$ cat src/rtl/uart_rx.sv
// ============================================================================
// uart_rx : 8N1-style UART receiver with mid-bit sampling and valid/ready out
// Revision: 1.0
// ============================================================================
`default_nettype none

module uart_rx #(
  parameter int DATA_WIDTH = 8,
  parameter int BAUD_RATE  = 115200,
  parameter int CLK_FREQ   = 100_000_000
) (
  input  logic                  clk,
  input  logic                  rst,
  input  logic                  sig,
  output logic [DATA_WIDTH-1:0] data,
  output logic                  valid,
  input  logic                  ready,
  output logic                  frame_err,
  output logic                  overrun,
  output logic                  busy
);

  localparam int PULSE_WIDTH = CLK_FREQ / BAUD_RATE;
  localparam int HALF        = PULSE_WIDTH / 2;
  localparam int CW          = $clog2(PULSE_WIDTH);
  localparam int IW          = (DATA_WIDTH > 1) ? $clog2(DATA_WIDTH) : 1;

  localparam logic [CW-1:0] CNT_HALF = CW'(HALF - 1);
  localparam logic [CW-1:0] CNT_LAST = CW'(PULSE_WIDTH - 1);
  localparam logic [IW-1:0] IDX_LAST = IW'(DATA_WIDTH - 1);

  typedef enum logic [2:0] {
    IDLE      = 3'd0,
    START     = 3'd1,
    DATA      = 3'd2,
    STOP      = 3'd3,
    WAIT_IDLE = 3'd4
  } state_t;

  state_t                state;
  logic [CW-1:0]         cnt;
  logic [IW-1:0]         idx;
  logic [DATA_WIDTH-1:0] shift;
  logic                  sig_m;
  logic                  sig_s;

  always_ff @(posedge clk) begin
    if (rst) begin
      state     <= IDLE;
      cnt       <= '0;
      idx       <= '0;
      shift     <= '0;
      data      <= '0;
      valid     <= 1'b0;
      frame_err <= 1'b0;
      overrun   <= 1'b0;
      busy      <= 1'b0;
      sig_m     <= 1'b1;
      sig_s     <= 1'b1;
    end else begin
      sig_m     <= sig;
      sig_s     <= sig_m;
      frame_err <= 1'b0;
      overrun   <= 1'b0;

      // A consumed word drops valid unless a new frame reloads it below.
      if (valid && ready) valid <= 1'b0;

      case (state)
        IDLE: begin
          if (!sig_s) begin
            state <= START;
            cnt   <= '0;
            busy  <= 1'b1;
          end
        end

        START: begin
          if (cnt == CNT_HALF) begin
            cnt <= '0;
            if (!sig_s) begin
              state <= DATA;
              idx   <= '0;
            end else begin
              state <= IDLE;
              busy  <= 1'b0;
            end
          end else begin
            cnt <= cnt + 1'b1;
          end
        end

        DATA: begin
          if (cnt == CNT_LAST) begin
            cnt        <= '0;
            shift[idx] <= sig_s;
            if (idx == IDX_LAST) state <= STOP;
            else                 idx   <= idx + 1'b1;
          end else begin
            cnt <= cnt + 1'b1;
          end
        end

        STOP: begin
          if (cnt == CNT_LAST) begin
            cnt <= '0;
            if (sig_s) begin
              state <= IDLE;
              busy  <= 1'b0;
              if (!valid || ready) begin
                data  <= shift;
                valid <= 1'b1;
              end else begin
                overrun <= 1'b1;
              end
            end else begin
              frame_err <= 1'b1;
              state     <= WAIT_IDLE;
            end
          end else begin
            cnt <= cnt + 1'b1;
          end
        end

        // Hold off until the line returns high so a break is not re-framed.
        WAIT_IDLE: begin
          if (sig_s) begin
            state <= IDLE;
            busy  <= 1'b0;
          end
        end

        default: begin
          state <= IDLE;
          busy  <= 1'b0;
        end
      endcase
    end
  end

endmodule

`default_nettype wire

$ cat config.mk
export PLATFORM = ihp-sg13g2
export DESIGN_NAME = uart_rx
export DESIGN_NICKNAME = d
export VERILOG_FILES = /design/src/rtl/uart_rx.sv
export SDC_FILE = /design/constraint.sdc
export NUM_CORES = 1
export LEC_CHECK = 0
export BUFFER_PORTS_ARGS = -buffer_cell sg13g2_buf_2
export CORE_MARGIN = 22
export CORE_UTILIZATION = 25
export DETAILED_ROUTE_END_ITERATION = 12
export PLACE_DENSITY = 0.49
export SYNTH_ARGS = -nofsm -noshare
export SYNTH_HDL_FRONTEND = slang
export SYNTH_SLANG_ARGS = --single-unit
export TNS_END_PERCENT = 20
$ cat constraint.sdc
create_clock -name clk -period 1.8 [get_ports clk]
set_input_delay 0.18 -clock clk [delete_from_list [all_inputs] [get_ports clk]]
set_output_delay 0.18 -clock clk [all_outputs]
set_load 0.05 [all_outputs]
After elaboration in Yosys (flattened, before gate mapping)
Cells that the tools add are included.
{ "classes": {"bitwise_logic": 4, "n_addsub": 2, "n_lt_le_gt_ge": 2, "n_reduce_logical": 16, "muxes": 33, "n_eq_ne": 15} }
{ "ops": {"columns": ["cell", "n"], "rows": [
  ["2-to-1 mux 3 bit", 11],
  ["2-to-1 mux 10 bit", 3],
  ["one-hot mux 10 bit (3 select lines)", 1],
  ["inequality test 2 bit, second input constant", 8],
  ["one-hot mux 3 bit (5 select lines)", 1],
  ["2-to-1 mux 1 bit", 12],
  ["adder 10 x 1 -> 10 bit, second input constant", 1],
  ["equality test 10 bit, second input constant", 1],
  ["equality test 10 x 9 -> 1 bit, second input constant", 1],
  ["bitwise mux 8 bit", 1],
  ["AND reduction 4 bit", 2],
  ["equality test 3 x 2 -> 1 bit, second input constant", 2],
  ["equality test 3 bit, second input constant", 2],
  ["one-hot mux 3 bit (2 select lines)", 1],
  ["AND reduction 6 bit", 1],
  ["one-hot mux 1 bit (5 select lines)", 1],
  ["AND reduction 5 bit", 1],
  ["less-than comparator 3 x 4 -> 1 bit, second input constant", 1],
  ["NOT 1 bit", 4],
  ["AND reduction 2 bit", 2],
  ["OR reduction 4 bit", 1],
  ["adder 3 x 1 -> 3 bit, second input constant", 1],
  ["demux 1 bit (select 3 bit)", 1],
  ["equality test 3 x 1 -> 1 bit, second input constant", 1],
  ["other kinds (10)", 11]
]} }
{ "totals": {"regBits": 38, "output_inout_bits": 12, "inputBits": 4, "elab_cells": 83} }

Logic depth before layout (Yosys ltp)
{ "logic_depth": {"word_depth": 6, "ltp_mapped": 6, "depth_no_buf": 5} }

Worst setup path after synthesis
No wires, ideal clock.
{ "synth_timing": {"path_type": "register to register", "startpoint": "register cnt[6]", "endpoint": "register data[0]", "t_required_ns": 1.683, "t_arrival_ns": 1.156, "path_buffers": 1, "setup_ns": 0.117, "path_stages_with_launch": 7, "period_less_slack_ns": 1.273, "path_slack_ns": 0.527, "path_cell_list": "dfrbpq_1 > nand3b_1 > or3_1 > buf_4 > nor3_2 > mux2_1 > and2_1"} }
{ "synth_between": {"elab_chain_cells": 2} }
{ "synth_lines": {"columns": ["element", "line_no", "source"], "rows": [
  ["start, declared", "41", "logic [CW-1:0] cnt;"],
  ["start signal, assigned", "89", "cnt <= cnt + 1'b1;"],
  ["start signal, assigned", "100", "cnt <= cnt + 1'b1;"],
  ["start signal, assigned", "121", "cnt <= cnt + 1'b1;"],
  ["equality test 10 bit", "105", "if (cnt == CNT_LAST) begin"],
  ["AND reduction 4 bit (no line)", null, null],
  ["end signal, assigned", "111", "data <= shift;"],
  ["end, declared", "15", "output logic [DATA_WIDTH-1:0] data,"]
]} }
No other way between the ends.
A chain may end at the register's enable or synchronous reset.

Worst setup path after layout
{ "layout_timing": {"startpoint": "register cnt[6]", "endpoint": "register data[7]"} }
Same word-level chain as after synthesis.

==> run metrics <==
outcome complete, no violations; Metal4 wire len 57 um; PnR worst setup slack 347 ps; Core ar. 14,800 um2; post-synth top area share 0.494; cells after synthesis 230; Synth Cell Area 3760 um2; initial antenna violation count 0; Routed Metal3 length 3000 um; Root Driver buf_4; worst hold path class in -> reg; Placement Setup Slack 341 ps; PD cells 371 nW/um2; pin count of the biggest net entering global routing 9; Inserted Diodes 0; maximum vdd ir drop 4510 uV; Routed Antenna Nets 0; Total Routing Usage GR 0.0341; DR DRC count 0; Layout Skew 6.68 ps; Static Leak 661 nW; grt ovf 0; Synth top cells by count dfrbpq_1, a21oi_1, and2_1, nor2_1, nand2_1; DIE HEIGHT 167 um; count leader, synth dfrbpq_1; Synth area leader dfrbpq_1; setup_tns 0 ps; Ys Warns 1; number of I/O pins 16; CP required 1920 ps; f_max 688 MHz; port bufs 15; crit path kind reg -> reg; Cell Count, Final, Fillers Out 293; Metal2 WL 3630 um; Psw 0.245 mW; post-CTS sizing 0; Hold Fails Final Rpt 0; Crit. End Element flop; Clock Power Share 0.239; final WL 6680 um; final critical-path required period 1450 ps; Hold-fix buffers, CTS 0; max-slew violation count 0; 1st-iter DRT viols 43; period utilization 0.807; Area contributors post-synth dfrbpq_1, a21oi_1, mux2_1; share of layout cells above drive strength 1 0.0922; max-fanout violation count 0; top_reg_cell synth dfrbpq_1; post-synthesis cell type count 32; Initial Util 0.254; Die ar. 27,800 um2; Combinational Power Share 0.040; Critical Path Source Type flop; sequential power share 0.721; GP Congestion 0.477; CTS tree built; worst slew pin tran 401 ps; Sw Ratio 0.154; post-DP HPWL 5150 um; syn avg cell area 16.4 um2; # placed instances 282; final net count 297; MaxCap Viol Count 0; clock sink total 38; unrepaired setup endpoints after global routing no; via count 1,733; Max-slew headroom 0.840; CP arrival 1570 ps; Post-CTS Setup Repair Bufs 0; FP Rows 32; CTS Buffer Depth 2; synth-to-layout area growth 14.1%; hold_ws 116 ps; first-pass GRT wire length 10,700 um; worst-path fanout max 8; Tapcells 0; Vias/cell 5.91; vias in the first global route 1,762; #FFs+latches synth 38; htree depth 3; Pre-Repair DR Iteration Count 4; Internal Pwr Total 1.35 mW; Seq/Total Area, Yosys 0.494; total CTS buffers 9; total power 1.59 mW; CTS clk-pin slew, worst paths 40 ps; Routed WL per cell 22.8 um; Clock Latency Late Sink 230 ps; endpoints failing setup 0; Die Width 167 um; top routing layer in use Metal4
==> layout by cell type, fill, tap and decap left out, drive strengths merged <==
cell     n
nand4   12
nand3   10
a21o     2
a221oi   2
nand2b   9
or4      3
tiehi   38
nand3b   2
a22oi    3
a21oi   21
or2      4
nor2b    3
nor4     8
and2    15
dfrbpq  38
inv      7
xnor2    1
nor2    16
and4     1
buf     39
o21ai   13
or3      2
nor3    13
mux2     9
nand2   14
and3     1
xor2     7
==> flip-flops by register name, indices dropped and copies added, names as in the netlist <==
| name | count |
|---|---|
| data | 8 |
| sig_m | 1 |
| cnt | 10 |
| overrun | 1 |
| idx | 3 |
| shift | 8 |
| valid | 1 |
| state | 3 |
| sig_s | 1 |
| busy | 1 |
| frame_err | 1 |
==> through the flow <==
step | area (um2) | util
after floorplan | 4030 | -
after global placement | 4150 | 0.281
after detailed placement | 4150 | 0.281
after CTS | 4290 | 0.290
after global routing | 4290 | 0.290
final | 4290 | 0.290
==> power by group through the flow <==
stage	sequential [mW]	clock [mW]	combinational, mW
floorplan	1.16	0	0.0440
global placement	1.16	0	0.0633
detailed placement	1.16	0	0.0632
CTS	1.15	0.400	0.0636
global route	1.15	0.430	0.0729
finish	1.15	0.380	0.0637
==> cell type report <==
class	instances	area (um2)
Timing Repair Buffer	30	245
Clock inverter	2	10.9
Fill cell	1038	10500
Multi-Input combinational cell	171	1740
Sequential cell	38	1860
Inverter	5	27.2
Clock buffer	9	131
Tie cell	38	276
==> critical path: stages, from the launching register on <==
cell and delay, ps:
dfrbpq_1 240, nand3b_1 190, or3_1 240, nor3_2 360
mux2_1 240, and2_1 70
==> final timing paths <==
kind / cells after the start / endpoint / slack, ps / startpoint
worst max-delay path: 5 / data[7] / 350 / cnt[6]
worst max register to register: 5 / data[7] / 350 / cnt[6]
worst min-delay path: 2 / sig_m / 120 / sig
worst min register to register: 1 / sig_s / 290 / sig_m
==> logic make-up (layout without fill, tap and decap cells) <==
group,count (synthesis),count (layout),synth area share
xor+xnor,8,8,0.0308
simple gates,113,113,0.284
flops,38,38,0.494
compound gates,41,41,0.105
mux,9,9,0.0434
buf+inv,20,46,0.0405
other cells,1,38,0.00193
==> per-layer routing <==
| metal | vias up | GRT usage |
|---|---|---|
| Metal5 | - | 0 |
| Metal4 | 0 | 0 |
| Metal3 | 17 | 0.0564 |
| Metal2 | 778 | 0.0831 |
| Metal1 | 938 | - |
Power figures use the tool's default switching activity.
